This run uses the ASAP7 PDK with modified .lib files. The gates' delay, capacitance and power values were changed, so the results differ from those of the original ASAP7. The other PDK files (.lef, .gds, wire RC) are unchanged.

$ cat src/rtl/alu_pkg.sv
// Shared constants, FSM state type and the RV32I subset decoder for the ALU issue unit.
package alu_pkg;

  localparam logic [2:0] FUNC_ADD = 3'b000;
  localparam logic [2:0] FUNC_SUB = 3'b001;
  localparam logic [2:0] FUNC_AND = 3'b010;
  localparam logic [2:0] FUNC_OR  = 3'b011;

  localparam logic [6:0] OPC_OP     = 7'b0110011;
  localparam logic [6:0] OPC_OP_IMM = 7'b0010011;

  localparam logic [2:0] F3_ADD = 3'b000;
  localparam logic [2:0] F3_AND = 3'b111;
  localparam logic [2:0] F3_OR  = 3'b110;

  localparam logic [6:0] F7_BASE = 7'b0000000;
  localparam logic [6:0] F7_SUB  = 7'b0100000;

  typedef enum logic [1:0] {ST_IDLE, ST_EXEC, ST_WB} state_t;

  typedef struct packed {
    logic       legal;
    logic       use_imm;
    logic [2:0] func;
  } dec_t;

  function automatic dec_t decode(input logic [31:0] instr);
    dec_t       d;
    logic [2:0] f3;
    logic [6:0] f7;
    d  = '0;
    f3 = instr[14:12];
    f7 = instr[31:25];
    case (instr[6:0])
      OPC_OP: begin
        if (f3 == F3_ADD && f7 == F7_BASE) begin
          d.legal = 1'b1; d.func = FUNC_ADD;
        end else if (f3 == F3_ADD && f7 == F7_SUB) begin
          d.legal = 1'b1; d.func = FUNC_SUB;
        end else if (f3 == F3_AND && f7 == F7_BASE) begin
          d.legal = 1'b1; d.func = FUNC_AND;
        end else if (f3 == F3_OR && f7 == F7_BASE) begin
          d.legal = 1'b1; d.func = FUNC_OR;
        end
      end
      OPC_OP_IMM: begin
        d.use_imm = 1'b1;
        case (f3)
          F3_ADD:  begin d.legal = 1'b1; d.func = FUNC_ADD; end
          F3_AND:  begin d.legal = 1'b1; d.func = FUNC_AND; end
          F3_OR:   begin d.legal = 1'b1; d.func = FUNC_OR;  end
          default: d.legal = 1'b0;
        endcase
      end
      default: d.legal = 1'b0;
    endcase
    return d;
  endfunction

endpackage

$ cat src/rtl/register_file.sv
// Register file: two combinational read ports plus a debug read port, one write port; x0 reads zero.
// Writes land at the clock edge; synchronous clear on rst takes priority over a same-cycle write.
module register_file #(
  parameter int XLEN  = 32,
  parameter int NREGS = 32,
  parameter int AW    = $clog2(NREGS)
) (
  input  logic            clk,
  input  logic            rst,
  input  logic [AW-1:0]   rs1_addr,
  output logic [XLEN-1:0] rs1_data,
  input  logic [AW-1:0]   rs2_addr,
  output logic [XLEN-1:0] rs2_data,
  input  logic [AW-1:0]   dbg_addr,
  output logic [XLEN-1:0] dbg_data,
  input  logic            we,
  input  logic [AW-1:0]   waddr,
  input  logic [XLEN-1:0] wdata
);

  logic [XLEN-1:0] regs_q [NREGS];
  logic [XLEN-1:0] regs_d [NREGS];

  always_comb begin
    regs_d = regs_q;
    if (we && waddr != '0) regs_d[waddr] = wdata;
  end

  always_ff @(posedge clk) begin
    if (rst) regs_q <= '{default: '0};
    else     regs_q <= regs_d;
  end

  assign rs1_data = (rs1_addr == '0) ? '0 : regs_q[rs1_addr];
  assign rs2_data = (rs2_addr == '0) ? '0 : regs_q[rs2_addr];
  assign dbg_data = (dbg_addr == '0) ? '0 : regs_q[dbg_addr];

endmodule

$ cat src/rtl/alu_issue_unit.sv
// Issues one decoded RV32I ALU op at a time: accept -> EXEC -> WB, three cycles per instruction.
// instr_ready is high only in IDLE; instr_valid seen while busy is ignored, so upstream must hold.
module alu_issue_unit
  import alu_pkg::*;
#(
  parameter int XLEN  = 32,
  parameter int NREGS = 32
) (
  input  logic            clk,
  input  logic            rst,
  input  logic            instr_valid,
  input  logic [31:0]     instr,
  output logic            instr_ready,
  output logic [2:0]      alu_func,
  output logic [XLEN-1:0] alu_op1,
  output logic [XLEN-1:0] alu_op2,
  input  logic [XLEN-1:0] alu_result,
  output logic            wb_valid,
  output logic [4:0]      wb_rd,
  output logic [XLEN-1:0] wb_data,
  output logic            illegal_instr,
  input  logic [4:0]      dbg_addr,
  output logic [XLEN-1:0] dbg_data
);

  state_t          state_q, state_d;
  logic [2:0]      alu_func_q, alu_func_d;
  logic [XLEN-1:0] alu_op1_q, alu_op1_d;
  logic [XLEN-1:0] alu_op2_q, alu_op2_d;
  logic [4:0]      rd_q, rd_d;
  logic            wb_valid_q, wb_valid_d;
  logic [4:0]      wb_rd_q, wb_rd_d;
  logic [XLEN-1:0] wb_data_q, wb_data_d;
  logic            illegal_q, illegal_d;

  logic [XLEN-1:0] rs1_data, rs2_data, imm_ext;
  dec_t            dec;

  assign dec     = decode(instr);
  assign imm_ext = {{(XLEN-12){instr[31]}}, instr[31:20]};

  register_file #(.XLEN(XLEN), .NREGS(NREGS)) u_rf (
    .clk      (clk),
    .rst      (rst),
    .rs1_addr (instr[19:15]),
    .rs1_data (rs1_data),
    .rs2_addr (instr[24:20]),
    .rs2_data (rs2_data),
    .dbg_addr (dbg_addr),
    .dbg_data (dbg_data),
    .we       (wb_valid_q),
    .waddr    (wb_rd_q),
    .wdata    (wb_data_q)
  );

  // The ALU result is captured at the end of EXEC so WB can both show and commit it.
  always_comb begin
    state_d    = state_q;
    alu_func_d = alu_func_q;
    alu_op1_d  = alu_op1_q;
    alu_op2_d  = alu_op2_q;
    rd_d       = rd_q;
    wb_valid_d = 1'b0;
    wb_rd_d    = wb_rd_q;
    wb_data_d  = wb_data_q;
    illegal_d  = 1'b0;
    case (state_q)
      ST_IDLE: begin
        if (instr_valid) begin
          if (dec.legal) begin
            state_d    = ST_EXEC;
            alu_func_d = dec.func;
            alu_op1_d  = rs1_data;
            alu_op2_d  = dec.use_imm ? imm_ext : rs2_data;
            rd_d       = instr[11:7];
          end else begin
            illegal_d = 1'b1;
          end
        end
      end
      ST_EXEC: begin
        state_d    = ST_WB;
        wb_valid_d = 1'b1;
        wb_rd_d    = rd_q;
        wb_data_d  = alu_result;
      end
      ST_WB:   state_d = ST_IDLE;
      default: state_d = ST_IDLE;
    endcase
  end

  always_ff @(posedge clk) begin
    if (rst) begin
      state_q    <= ST_IDLE;
      alu_func_q <= FUNC_ADD;
      alu_op1_q  <= '0;
      alu_op2_q  <= '0;
      rd_q       <= '0;
      wb_valid_q <= 1'b0;
      wb_rd_q    <= '0;
      wb_data_q  <= '0;
      illegal_q  <= 1'b0;
    end else begin
      state_q    <= state_d;
      alu_func_q <= alu_func_d;
      alu_op1_q  <= alu_op1_d;
      alu_op2_q  <= alu_op2_d;
      rd_q       <= rd_d;
      wb_valid_q <= wb_valid_d;
      wb_rd_q    <= wb_rd_d;
      wb_data_q  <= wb_data_d;
      illegal_q  <= illegal_d;
    end
  end

  assign instr_ready   = (state_q == ST_IDLE);
  assign alu_func      = alu_func_q;
  assign alu_op1       = alu_op1_q;
  assign alu_op2       = alu_op2_q;
  assign wb_valid      = wb_valid_q;
  assign wb_rd         = wb_rd_q;
  assign wb_data       = wb_data_q;
  assign illegal_instr = illegal_q;

endmodule
$ cat config.mk
export PLATFORM = asap7
export DESIGN_NAME = alu_issue_unit
export DESIGN_NICKNAME = d
export VERILOG_FILES = /design/src/rtl/alu_pkg.sv /design/src/rtl/register_file.sv /design/src/rtl/alu_issue_unit.sv
export SDC_FILE = /design/constraint.sdc
export NUM_CORES = 2
export LEC_CHECK = 0
export BUFFER_PORTS_ARGS = -buffer_cell BUFx2_ASAP7_75t_R
export CAP_MARGIN = 20
export CORE_ASPECT_RATIO = 2
export CORE_UTILIZATION = 51
export CORNER = WC
export DETAILED_ROUTE_END_ITERATION = 7
export PLACE_DENSITY_LB_ADDON = 0.08
export SLEW_MARGIN = 15
export SYNTH_ARGS = -nofsm -noshare
export SYNTH_HDL_FRONTEND = slang
export SYNTH_SLANG_ARGS = --single-unit
export WC_NLDM_LIB_FILES = /design/modified/asap7sc7p5t_AO_RVT_SS_nldm_211120.lib /design/modified/asap7sc7p5t_INVBUF_RVT_SS_nldm_220122.lib /design/modified/asap7sc7p5t_OA_RVT_SS_nldm_211120.lib /design/modified/asap7sc7p5t_SIMPLE_RVT_SS_nldm_211120.lib /design/modified/asap7sc7p5t_SEQ_RVT_SS_nldm_220123.lib
$ cat constraint.sdc
# times in ps, capacitances in fF
create_clock -name clk -period 501 [get_ports clk]
set_clock_uncertainty 20 [all_clocks]
set_input_delay 50.1 -clock clk [delete_from_list [all_inputs] [get_ports clk]]
set_output_delay 50.1 -clock clk [all_outputs]
set_load 10 [all_outputs]
$ cat asap7_excerpts/config.mk
# Some lines of asap7/config.mk
# The design's config.mk overrides what is set with ?=.
export DONT_USE_CELLS          = *x1p*_ASAP7* *xp*_ASAP7*
export DONT_USE_CELLS          += SDF* ICG*
export IO_PLACER_H             ?= M4
export IO_PLACER_V             ?= M5
export PLACE_DENSITY ?= 0.60
export MIN_ROUTING_LAYER       ?= M2
export MIN_CLK_ROUTING_LAYER   ?= M4
export MAX_ROUTING_LAYER       ?= M7
$ cat asap7_excerpts/tech.lef
# Some lines of asap7/lef/asap7_tech_1x_201209.lef
LAYER M2
  TYPE ROUTING ;
  DIRECTION HORIZONTAL ;
  WIDTH 0.018 ;
  PITCH 0.045 0.036 ;
END M2
LAYER M3
  TYPE ROUTING ;
  DIRECTION VERTICAL ;
  PITCH 0.036 ;
  WIDTH 0.018 ;
END M3
LAYER M4
  TYPE ROUTING ;
  DIRECTION HORIZONTAL ;
  PITCH 0.048 ;
  WIDTH 0.024 ;
END M4
LAYER M5
  TYPE ROUTING ;
  DIRECTION VERTICAL ;
  PITCH 0.048 ;
  WIDTH 0.024 ;
END M5
LAYER M6
  TYPE ROUTING ;
  DIRECTION HORIZONTAL ;
  PITCH 0.064 ;
  WIDTH 0.032 ;
END M6
LAYER M7
  TYPE ROUTING ;
  DIRECTION VERTICAL ;
  PITCH 0.064 ;
  WIDTH 0.032 ;
  TYPE ROUTING ;
  DIRECTION VERTICAL ;
END M7
# Some lines of asap7/lef/asap7sc7p5t_28_R_1x_220121a.lef
SITE asap7sc7p5t
  CLASS CORE ;
  SIZE 0.054 BY 0.270 ;
END asap7sc7p5t
$ cat asap7_excerpts/setRC.tcl
# Some lines of asap7/setRC.tcl
# kohm/um and fF/um, for estimates until the routed wires are extracted.
set_layer_rc -layer M2 -resistance 4.62311E-02 -capacitance 1.84542E-01
set_layer_rc -layer M3 -resistance 3.63251E-02 -capacitance 1.53955E-01
set_layer_rc -layer M4 -resistance 2.03083E-02 -capacitance 1.89434E-01
set_layer_rc -layer M5 -resistance 1.93005E-02 -capacitance 1.71593E-01
set_layer_rc -layer M6 -resistance 1.18619E-02 -capacitance 1.76146E-01
set_layer_rc -layer M7 -resistance 1.25311E-02 -capacitance 1.47030E-01
set_wire_rc -signal -resistance 3.23151E-02 -capacitance 1.73323E-01
set_wire_rc -clock -resistance 5.13971E-02 -capacitance 1.44549E-01
$ cat asap7_excerpts/modified/cells.lib
/* modified .lib: these are not the original PDK's values */
/* Excerpt of the modified library that the flow read. Cells: for some kinds of gate, the type with
   the most instances after synthesis. Some cells of the worst setup path after layout are included.
   Some of that path's arcs have their delay table, with only the index points near the path's slews
   and loads. Of an arc's conditions, only those that set its delay on the path are kept. Further
   tables are examples, with their first few index points only. Units and nominal conditions, the
   same in each file, are given once. Everything else is left out. */
/* /design/modified/asap7sc7p5t_AO_RVT_SS_nldm_211120.lib (modified) */
library (asap7sc7p5t_AO_RVT_SS_nldm_211120) {
  delay_model : table_lookup;
  capacitive_load_unit (1,ff);
  leakage_power_unit : "1pW";
  time_unit : "1ps";
  voltage_unit : "1V";
  nom_voltage : 0.63;
  lu_table_template (delay_template_7x7_x1) {
    variable_1 : input_net_transition;
    variable_2 : total_output_net_capacitance;
  }
  cell (AO21x1_ASAP7_75t_R) {
    area : 0.08748;
    leakage_power () {
      value : 3143.27;
    }
    pin (Y) {
      direction : output;
      function : "(A1 * A2) + (B)";
      max_capacitance : 46.08;
    }
    pin (A1) {
      direction : input;
      capacitance : 0.524796;
      rise_capacitance : 0.524796;
      fall_capacitance : 0.517201;
    }
    pin (A2) {
      direction : input;
      capacitance : 0.538817;
      rise_capacitance : 0.538574;
      fall_capacitance : 0.538817;
    }
    pin (B) {
      direction : input;
      capacitance : 0.539724;
      rise_capacitance : 0.535848;
      fall_capacitance : 0.539724;
    }
  }
  cell (AO21x2_ASAP7_75t_R) {
    area : 0.10206;
    pin (Y) {
      direction : output;
      function : "(A1 * A2) + (B)";
      max_capacitance : 92.16;
      timing () {
        related_pin : "A2";
        timing_sense : positive_unate;
        timing_type : combinational;
        cell_fall (delay_template_7x7_x1) {
          index_1 ("20, 40");
          index_2 ("2.88, 5.76");
          values ( \
            "29.3233, 34.9715", \
            "33.3404, 38.8065" \
          );
        }
      }
    }
    pin (A1) {
      direction : input;
      capacitance : 0.525252;
      rise_capacitance : 0.525252;
      fall_capacitance : 0.518184;
    }
    pin (A2) {
      direction : input;
      capacitance : 0.54028;
      rise_capacitance : 0.54028;
      fall_capacitance : 0.540174;
    }
    pin (B) {
      direction : input;
      capacitance : 0.540894;
      rise_capacitance : 0.537065;
      fall_capacitance : 0.540894;
    }
  }
}
/* /design/modified/asap7sc7p5t_INVBUF_RVT_SS_nldm_220122.lib (modified) */
library (asap7sc7p5t_INVBUF_RVT_SS_nldm_211120) {
  lu_table_template (delay_template_7x7_x1) {
    variable_1 : input_net_transition;
    variable_2 : total_output_net_capacitance;
  }
  power_lut_template (power_template_7x7_x1) {
    variable_1 : input_transition_time;
    variable_2 : total_output_net_capacitance;
  }
  cell (BUFx2_ASAP7_75t_R) {
    area : 0.0729;
    leakage_power () {
      value : 2338.52;
    }
    pin (Y) {
      direction : output;
      function : "A";
      max_capacitance : 92.16;
      internal_power () {
        related_pin : "A";
        rise_power (power_template_7x7_x1) {
          index_1 ("5, 10, 20");
          index_2 ("1.44, 2.88");
          values ( \
            "0.132826, 0.138876", \
            "0.13099, 0.136837", \
            "0.12695, 0.131904" \
          );
        }
      }
    }
    pin (A) {
      direction : input;
      capacitance : 0.521695;
      rise_capacitance : 0.521695;
      fall_capacitance : 0.521566;
    }
  }
  cell (BUFx4f_ASAP7_75t_R) {
    area : 0.11664;
    pin (Y) {
      direction : output;
      function : "A";
      max_capacitance : 184.32;
      timing () {
        related_pin : "A";
        timing_sense : positive_unate;
        timing_type : combinational;
        cell_fall (delay_template_7x7_x1) {
          index_1 ("20, 40, 80");
          index_2 ("5.76, 11.52");
          values ( \
            "20.5261, 24.9798", \
            "24.5072, 28.9577", \
            "30.6498, 35.2502" \
          );
        }
      }
    }
    pin (A) {
      direction : input;
      capacitance : 0.97707;
      rise_capacitance : 0.97707;
      fall_capacitance : 0.976252;
    }
  }
  cell (INVx1_ASAP7_75t_R) {
    area : 0.04374;
    leakage_power () {
      value : 841.518;
    }
    pin (Y) {
      direction : output;
      function : "!A";
      max_capacitance : 46.08;
      timing () {
        related_pin : "A";
        timing_sense : negative_unate;
        timing_type : combinational;
        cell_rise (delay_template_7x7_x1) {
          index_1 ("5, 10, 20");
          index_2 ("0.72, 1.44");
          values ( \
            "9.43923, 13.8921", \
            "11.1202, 15.6038", \
            "14.4495, 19.0274" \
          );
        }
      }
    }
    pin (A) {
      direction : input;
      capacitance : 0.572978;
      rise_capacitance : 0.572978;
      fall_capacitance : 0.572331;
    }
  }
}
/* /design/modified/asap7sc7p5t_OA_RVT_SS_nldm_211120.lib (modified) */
library (asap7sc7p5t_OA_RVT_SS_nldm_211120) {
  lu_table_template (delay_template_7x7_x1) {
    variable_1 : input_net_transition;
    variable_2 : total_output_net_capacitance;
  }
  power_lut_template (power_template_7x7_x1) {
    variable_1 : input_transition_time;
    variable_2 : total_output_net_capacitance;
  }
  cell (OA211x2_ASAP7_75t_R) {
    area : 0.11664;
    leakage_power () {
      value : 2603.88;
    }
    pin (Y) {
      direction : output;
      function : "(A1 * B * C) + (A2 * B * C)";
      max_capacitance : 92.16;
      timing () {
        related_pin : "B";
        timing_sense : positive_unate;
        timing_type : combinational;
        when : "(A1 * A2 * C)";
        cell_fall (delay_template_7x7_x1) {
          index_1 ("10, 20, 40, 80, 160, 320");
          index_2 ("1.44, 2.88");
          values ( \
            "34.2524, 38.1743", \
            "36.27, 40.1903", \
            "40.6954, 44.6131", \
            "50.2722, 54.0864", \
            "66.4934, 70.6898", \
            "89.0644, 93.7881" \
          );
        }
      }
      internal_power () {
        related_pin : "C";
        when : "(!A1 * A2 * B)";
        rise_power (power_template_7x7_x1) {
          index_1 ("5, 10, 20");
          index_2 ("1.44, 2.88, 5.76");
          values ( \
            "0.21919, 0.224934, 0.233101", \
            "0.21816, 0.22392, 0.232163", \
            "0.216345, 0.222563, 0.23069" \
          );
        }
      }
    }
    pin (A1) {
      direction : input;
      capacitance : 0.457043;
      rise_capacitance : 0.454555;
      fall_capacitance : 0.457043;
    }
    pin (A2) {
      direction : input;
      capacitance : 0.486217;
      rise_capacitance : 0.486217;
      fall_capacitance : 0.485763;
    }
    pin (B) {
      direction : input;
      capacitance : 0.368591;
      rise_capacitance : 0.368591;
      fall_capacitance : 0.363534;
    }
    pin (C) {
      direction : input;
      capacitance : 0.378908;
      rise_capacitance : 0.378908;
      fall_capacitance : 0.371952;
    }
  }
}
/* /design/modified/asap7sc7p5t_SIMPLE_RVT_SS_nldm_211120.lib (modified) */
library (asap7sc7p5t_SIMPLE_RVT_SS_nldm_211120) {
  lu_table_template (delay_template_7x7_x1) {
    variable_1 : input_net_transition;
    variable_2 : total_output_net_capacitance;
  }
  cell (AND2x2_ASAP7_75t_R) {
    area : 0.08748;
    leakage_power () {
      value : 2981.17;
    }
    pin (Y) {
      direction : output;
      function : "(A * B)";
      max_capacitance : 92.16;
      timing () {
        related_pin : "A";
        timing_sense : positive_unate;
        timing_type : combinational;
        cell_rise (delay_template_7x7_x1) {
          index_1 ("5, 10");
          index_2 ("1.44, 2.88");
          values ( \
            "16.7156, 20.0673", \
            "17.558, 20.908" \
          );
        }
      }
    }
    pin (A) {
      direction : input;
      capacitance : 0.420646;
      rise_capacitance : 0.420646;
      fall_capacitance : 0.410925;
    }
    pin (B) {
      direction : input;
      capacitance : 0.460965;
      rise_capacitance : 0.460495;
      fall_capacitance : 0.460965;
    }
  }
  cell (NAND2x1_ASAP7_75t_R) {
    area : 0.08748;
    leakage_power () {
      value : 1081.09;
    }
    pin (Y) {
      direction : output;
      function : "(!A) + (!B)";
      max_capacitance : 46.08;
      timing () {
        related_pin : "A";
        timing_sense : negative_unate;
        timing_type : combinational;
        cell_rise (delay_template_7x7_x1) {
          index_1 ("5, 10");
          index_2 ("0.72, 1.44");
          values ( \
            "8.45387, 11.1345", \
            "9.38246, 12.0861" \
          );
        }
      }
    }
    pin (A) {
      direction : input;
      capacitance : 0.91565;
      rise_capacitance : 0.91565;
      fall_capacitance : 0.883496;
    }
    pin (B) {
      direction : input;
      capacitance : 0.9152;
      rise_capacitance : 0.915108;
      fall_capacitance : 0.9152;
    }
  }
  cell (NOR2x1_ASAP7_75t_R) {
    area : 0.08748;
    leakage_power () {
      value : 1514.83;
    }
    pin (Y) {
      direction : output;
      function : "(!A * !B)";
      max_capacitance : 46.08;
      timing () {
        related_pin : "A";
        timing_sense : negative_unate;
        timing_type : combinational;
        cell_rise (delay_template_7x7_x1) {
          index_1 ("5, 10");
          index_2 ("0.72, 1.44");
          values ( \
            "11.4347, 15.2477", \
            "12.773, 16.6143" \
          );
        }
      }
    }
    pin (A) {
      direction : input;
      capacitance : 1.12825;
      rise_capacitance : 1.09571;
      fall_capacitance : 1.12825;
    }
    pin (B) {
      direction : input;
      capacitance : 1.14678;
      rise_capacitance : 1.14678;
      fall_capacitance : 1.14472;
    }
  }
  cell (OR3x1_ASAP7_75t_R) {
    area : 0.08748;
    leakage_power () {
      value : 1646.38;
    }
    pin (Y) {
      direction : output;
      function : "(A) + (B) + (C)";
      max_capacitance : 46.08;
      timing () {
        related_pin : "C";
        timing_sense : positive_unate;
        timing_type : combinational;
        cell_fall (delay_template_7x7_x1) {
          index_1 ("5, 10, 20");
          index_2 ("0.72, 1.44");
          values ( \
            "24.5862, 27.7349", \
            "25.2414, 28.3932", \
            "26.3852, 29.5322" \
          );
        }
      }
    }
    pin (A) {
      direction : input;
      capacitance : 0.450327;
      rise_capacitance : 0.450327;
      fall_capacitance : 0.44972;
    }
    pin (B) {
      direction : input;
      capacitance : 0.41894;
      rise_capacitance : 0.413533;
      fall_capacitance : 0.41894;
    }
    pin (C) {
      direction : input;
      capacitance : 0.419368;
      rise_capacitance : 0.412042;
      fall_capacitance : 0.419368;
    }
  }
  cell (TIELOx1_ASAP7_75t_R) {
    area : 0.04374;
    leakage_power () {
      value : 2.75286;
    }
    pin (L) {
      direction : output;
      function : "0";
    }
  }
}
/* /design/modified/asap7sc7p5t_SEQ_RVT_SS_nldm_220123.lib (modified) */
library (asap7sc7p5t_SEQ_RVT_SS_nldm_220123) {
  lu_table_template (delay_template_7x7) {
    variable_1 : input_net_transition;
    variable_2 : total_output_net_capacitance;
  }
  power_lut_template (passive_power_template_7x1) {
    variable_1 : input_transition_time;
  }
  cell (DFFHQNx1_ASAP7_75t_R) {
    area : 0.2916;
    leakage_power () {
      value : 3337.13;
    }
    pin (QN) {
      direction : output;
      function : "IQN";
      max_capacitance : 46.08;
      timing () {
        related_pin : "CLK";
        timing_sense : non_unate;
        timing_type : rising_edge;
        cell_rise (delay_template_7x7) {
          index_1 ("5, 10, 20");
          index_2 ("0.72, 1.44");
          values ( \
            "51.6701, 57.401", \
            "53.0254, 58.7524", \
            "55.7855, 61.5088" \
          );
        }
      }
    }
    pin (CLK) {
      direction : input;
      capacitance : 0.437705;
      rise_capacitance : 0.437636;
      fall_capacitance : 0.437705;
      internal_power () {
        when : "(!D * !QN)";
        fall_power (passive_power_template_7x1) {
          index_1 ("5, 10, 20");
          values ( \
            "0.636336, 0.633371, 0.627594" \
          );
        }
      }
    }
    pin (D) {
      direction : input;
      capacitance : 0.514231;
      rise_capacitance : 0.514231;
      fall_capacitance : 0.508284;
    }
    ff (IQN,IQNN) {
      clocked_on : "CLK";
      next_state : "!D";
    }
  }
}
# results with the modified .lib
Use of the excerpt's cells after synthesis
Instances and area: OA211x2 (count 2037, area of all instances 237.596 sq um); BUFx2 (count 2020, area of all instances 147.258 sq um); NAND2x1 (count 1511, area of all instances 132.182 sq um); AO21x1 (count 1171, area of all instances 102.439 sq um); DFFHQNx1 (count 1104, area of all instances 321.926 sq um); INVx1 (count 807, area of all instances 35.298 sq um); OR3x1 (count 457, area of all instances 39.978 sq um); AND2x2 (count 334, area of all instances 29.218 sq um); NOR2x1 (count 166, area of all instances 14.522 sq um); BUFx4f (count 18, area of all instances 2.100 sq um); TIELOx1 (count 1, area of all instances 0.044 sq um); other types (25) (count 991, area of all instances 112.353 sq um); total (count 10617, area of all instances 1174.915 sq um).

Cell delays on the worst setup path of the routed design
Loads are pin plus wire capacitance. Wire resistance can move a delay away from a plain table lookup.

Path type: input-to-output. Input arrival: 50.1 ps.

Arcs: BUFx8 (timing arc A to Y, transitions fall to fall, wire delay to the input 0.1 ps, slew at the input 0.3 ps, fanout 13, output load 21.52 fF, cell delay 22.7 ps, output arrival 72.8 ps); BUFx24 (timing arc A to Y, transitions fall to fall, wire delay to the input 8.7 ps, slew at the input 39.1 ps, fanout 13, output load 13.58 fF, cell delay 28.1 ps, output arrival 109.6 ps); BUFx24 (timing arc A to Y, transitions fall to fall, wire delay to the input 3.4 ps, slew at the input 15.7 ps, fanout 112, output load 98.15 fF, cell delay 26.7 ps, output arrival 139.8 ps); OA211x2 (timing arc B to Y, transitions fall to fall, wire delay to the input 65.5 ps, slew at the input 207.6 ps, fanout 1, output load 0.57 fF, cell delay 70.6 ps, output arrival 275.9 ps); OR3x1 (timing arc C to Y, transitions fall to fall, wire delay to the input 0.0 ps, slew at the input 16.8 ps, fanout 1, output load 0.60 fF, cell delay 25.5 ps, output arrival 301.4 ps); OA211x2 (timing arc B to Y, transitions fall to fall, wire delay to the input 0.0 ps, slew at the input 10.1 ps, fanout 1, output load 0.60 fF, cell delay 32.0 ps, output arrival 333.4 ps); AO21x1 (timing arc B to Y, transitions fall to fall, wire delay to the input 0.0 ps, slew at the input 13.6 ps, fanout 1, output load 3.25 fF, cell delay 30.7 ps, output arrival 364.2 ps); AO21x2 (timing arc A2 to Y, transitions fall to fall, wire delay to the input 0.9 ps, slew at the input 28.2 ps, fanout 1, output load 4.11 fF, cell delay 32.6 ps, output arrival 397.8 ps); BUFx4f (timing arc A to Y, transitions fall to fall, wire delay to the input 2.0 ps, slew at the input 24.0 ps, fanout 1, output load 10.39 fF, cell delay 24.3 ps, output arrival 424.0 ps).

Arrival: 425.1 ps. Data required time: 430.9 ps. Slack: 5.8 ps.

# results with the modified .lib
==> out/metrics.cfg <==
[worst_setup_path]
crit_family = compound AO/OA/AOI/OAI gates
cpMaxStageDelayCell = OA211x2
cp-start-kind = input port
crit_path_end_kind = output port
critPathMaxStageDelay_ps = 71
critPathRequiredTime_ps = 431
crit_chain = BUFx8, BUFx24, BUFx24, OA211x2, OR3x1, OA211x2, AO21x1, AO21x2, BUFx4f
arrival_ps = 425
crit_type = in -> out
critPathMaxFanout = 112
cp_num_buf_inv = 4

[placed_design]
dp_cells = 9708
hpwl_um = 31100
dpl_cell_area_um2 = 1090
gp_routability_congestion = 0.661
port_buffers = 209

[layout]
synthToLayoutAreaGrowth_pct = -3.76
diodes = 0
final_cells = 9950
nets = 9346
drive_above_1_share_pct = 40.1
layout_common_cells = 2037 x OA211x2, 1511 x NAND2x1, 1169 x AO21x1
design_area_um2 = 1130
mostFrequentLayoutCell = OA211x2

[synthesis]
synth_fp_nets = 10700
synth_flop_cell = DFFHQNx1
synth_area_per_cell_um2 = 0.111
syn_inst = 10600
synth-seq-cells = 1104
synthDistinctLibCells = 36
ys_async_sr_fraction_pct = 0
synth-seq-area-share_pct = 27.4
yosys_warnings = 1
syn_area_um2 = 1170

[routing]
totalWireLength_um = 48000
drtIter0Drc = 3276
detail_route.wl_per_cell_um = 4.82
final_antenna_net_count = 0
viasPerCell = 10.3
dr.pass1.iters = 6
drc_errors = 0
num_vias = 102000

[die]
chipHeight_um = 69.9
pin_count = 211
coreArea_um2 = 2300
start_util_pct = 51.1
rows = 251
die_x_um = 35.9
die_area_um2 = 2510

[power_and_ir_drop]
power_density_nw_per_um2 = 4980
ir_drop_v = 0.00337
p_leak_nw = 19200

[sta]
slew_headroom_pct = 6.31
setup-tns-final_ps = 0
hold_viol_final = 0
worst_pin_slew_ps = 300
rsz0062_at_grt = no
fmax_ghz = 2.02
fin_crit_sh_pct = 98.8
fin_crit_ps = 495
setup_viol = 0
maxSlewViolCount = 0

[outcome]
status = finished clean

[global_route]
grt_pass1_wl_um = 62900
grt_max_degree = 125
grt_pass1_vias = 83600
overflow = 0
grt_util_all_layers_pct = 21.7

[clocking]
clkTransAtPathRegs_ps = 13
clk_path_buf_depth = 3
cts_tree = done
cts_sinks = 1104
cts_buffers = 57
cts_max_level = 2
clock_latency_ps = 83
clock-root-buffer = BUFx16f
cts_setup_buffers = 0

[job]
max_cap_violations = 0

[worst_hold_path]
hold_class = in -> reg

-- layout make-up --
class | count | area (um^2)
Clock inverter | 26 | 4.07
Inverter | 817 | 36.8
Tap cell | 628 | 18.3
Fill cell | 12400 | 1170
Tie cell | 1 | 0.0437
Timing Repair Buffer | 759 | 66.5
Sequential cell | 1104 | 322
Multi-Input combinational cell | 6534 | 655
Clock buffer | 81 | 28.4
-- sequential cells by signal, indices dropped and copies added, names as in the netlist --
signal,cells
u_rf.regs_q,992
alu_op1,32
alu_op2,32
wb_data,32
rd_q,5
wb_rd,5
alu_func,2
state_q,2
illegal_instr,1
wb_valid,1
-- per-layer routing --
metal / vias up / wire [um] / track usage (%)
M7: - / 141 / 0.532
M6: 24 / 96 / 0.218
M5: 75 / 3340 / 9.23
M4: 1657 / 7080 / 7.08
M3: 10400 / 24300 / 47.7
M2: 56900 / 13100 / 41.0
M1: 33400 / - / -
-- where the power goes --
| group | internal (W) | switching (W) |
|---|---|---|
| Sequential | 0.00293 | 0.000000260 |
| Combinational | 0.000422 | 0.000454 |
| Clock | 0.000998 | 0.000809 |
| Total | 0.00435 | 0.00126 |
-- repair_timing --
action / 4_1_cts / 5_1_grt
endpoints found under the hold margin: 46 / 0
hold buffers: 132 / 0
setup endpoints to repair: 0 / 4
gates resized for setup: 0 / 3
-- synthesized netlist by cell type, types with 27 or more instances --
library cell / n / area (um^2)
OR3x1: 457 / 40.0
OA33x2: 27 / 3.94
AND4x1: 31 / 3.16
AND3x1: 69 / 6.04
AOI22x1: 74 / 10.8
AO21x1: 1171 / 102
AND2x2: 334 / 29.2
OA21x2: 374 / 38.2
NOR2x1: 166 / 14.5
OAI21x1: 42 / 4.90
BUFx2: 2020 / 147
DFFHQNx1: 1104 / 322
NAND2x1: 1511 / 132
INVx1: 807 / 35.3
AO221x1: 116 / 16.9
BUFx3: 96 / 8.40
OA211x2: 2037 / 238
-- cells by family after synthesis --
group,count (synthesis),share of synthesized area [%]
AO/OA/AOI/OAI,3911,36.1
other,1,0.00372
buffers and inverters,2978,16.9
AND/OR/NAND/NOR,2623,19.6
flip-flops,1104,27.4
-- path summary, 6_finish.rpt --
check,startpoint,end,slack (ps),cells past startpoint
max,dbg_addr[0],dbg_data[27],6,9
min,alu_result[26],wb_data[26],21,5
max reg2reg,wb_rd[3],u_rf.regs_q[258],66,6
min reg2reg,alu_func[0],alu_func[0],53,2
-- metrics by stage --
step	utilization, %	hold WS, ps	worst slack, ps	total power [W]
finish	49.2	21.2	5.78	0.00563
floorplan	-	37.2	153	0.00372
global route	49.2	13.3	0.0518	0.00567
detailed placement	47.3	38.8	42.1	0.00386
global placement	47.3	39.2	41.6	0.00385
CTS	49.1	0.0118	38.9	0.00559
-- tightest hold or removal path, cell delays in order --
cell	delay, ps
BUFx2	13
BUFx2	14
BUFx2	14
OA211x2	28
BUFx2	15
Power figures use the tool's default switching activity.
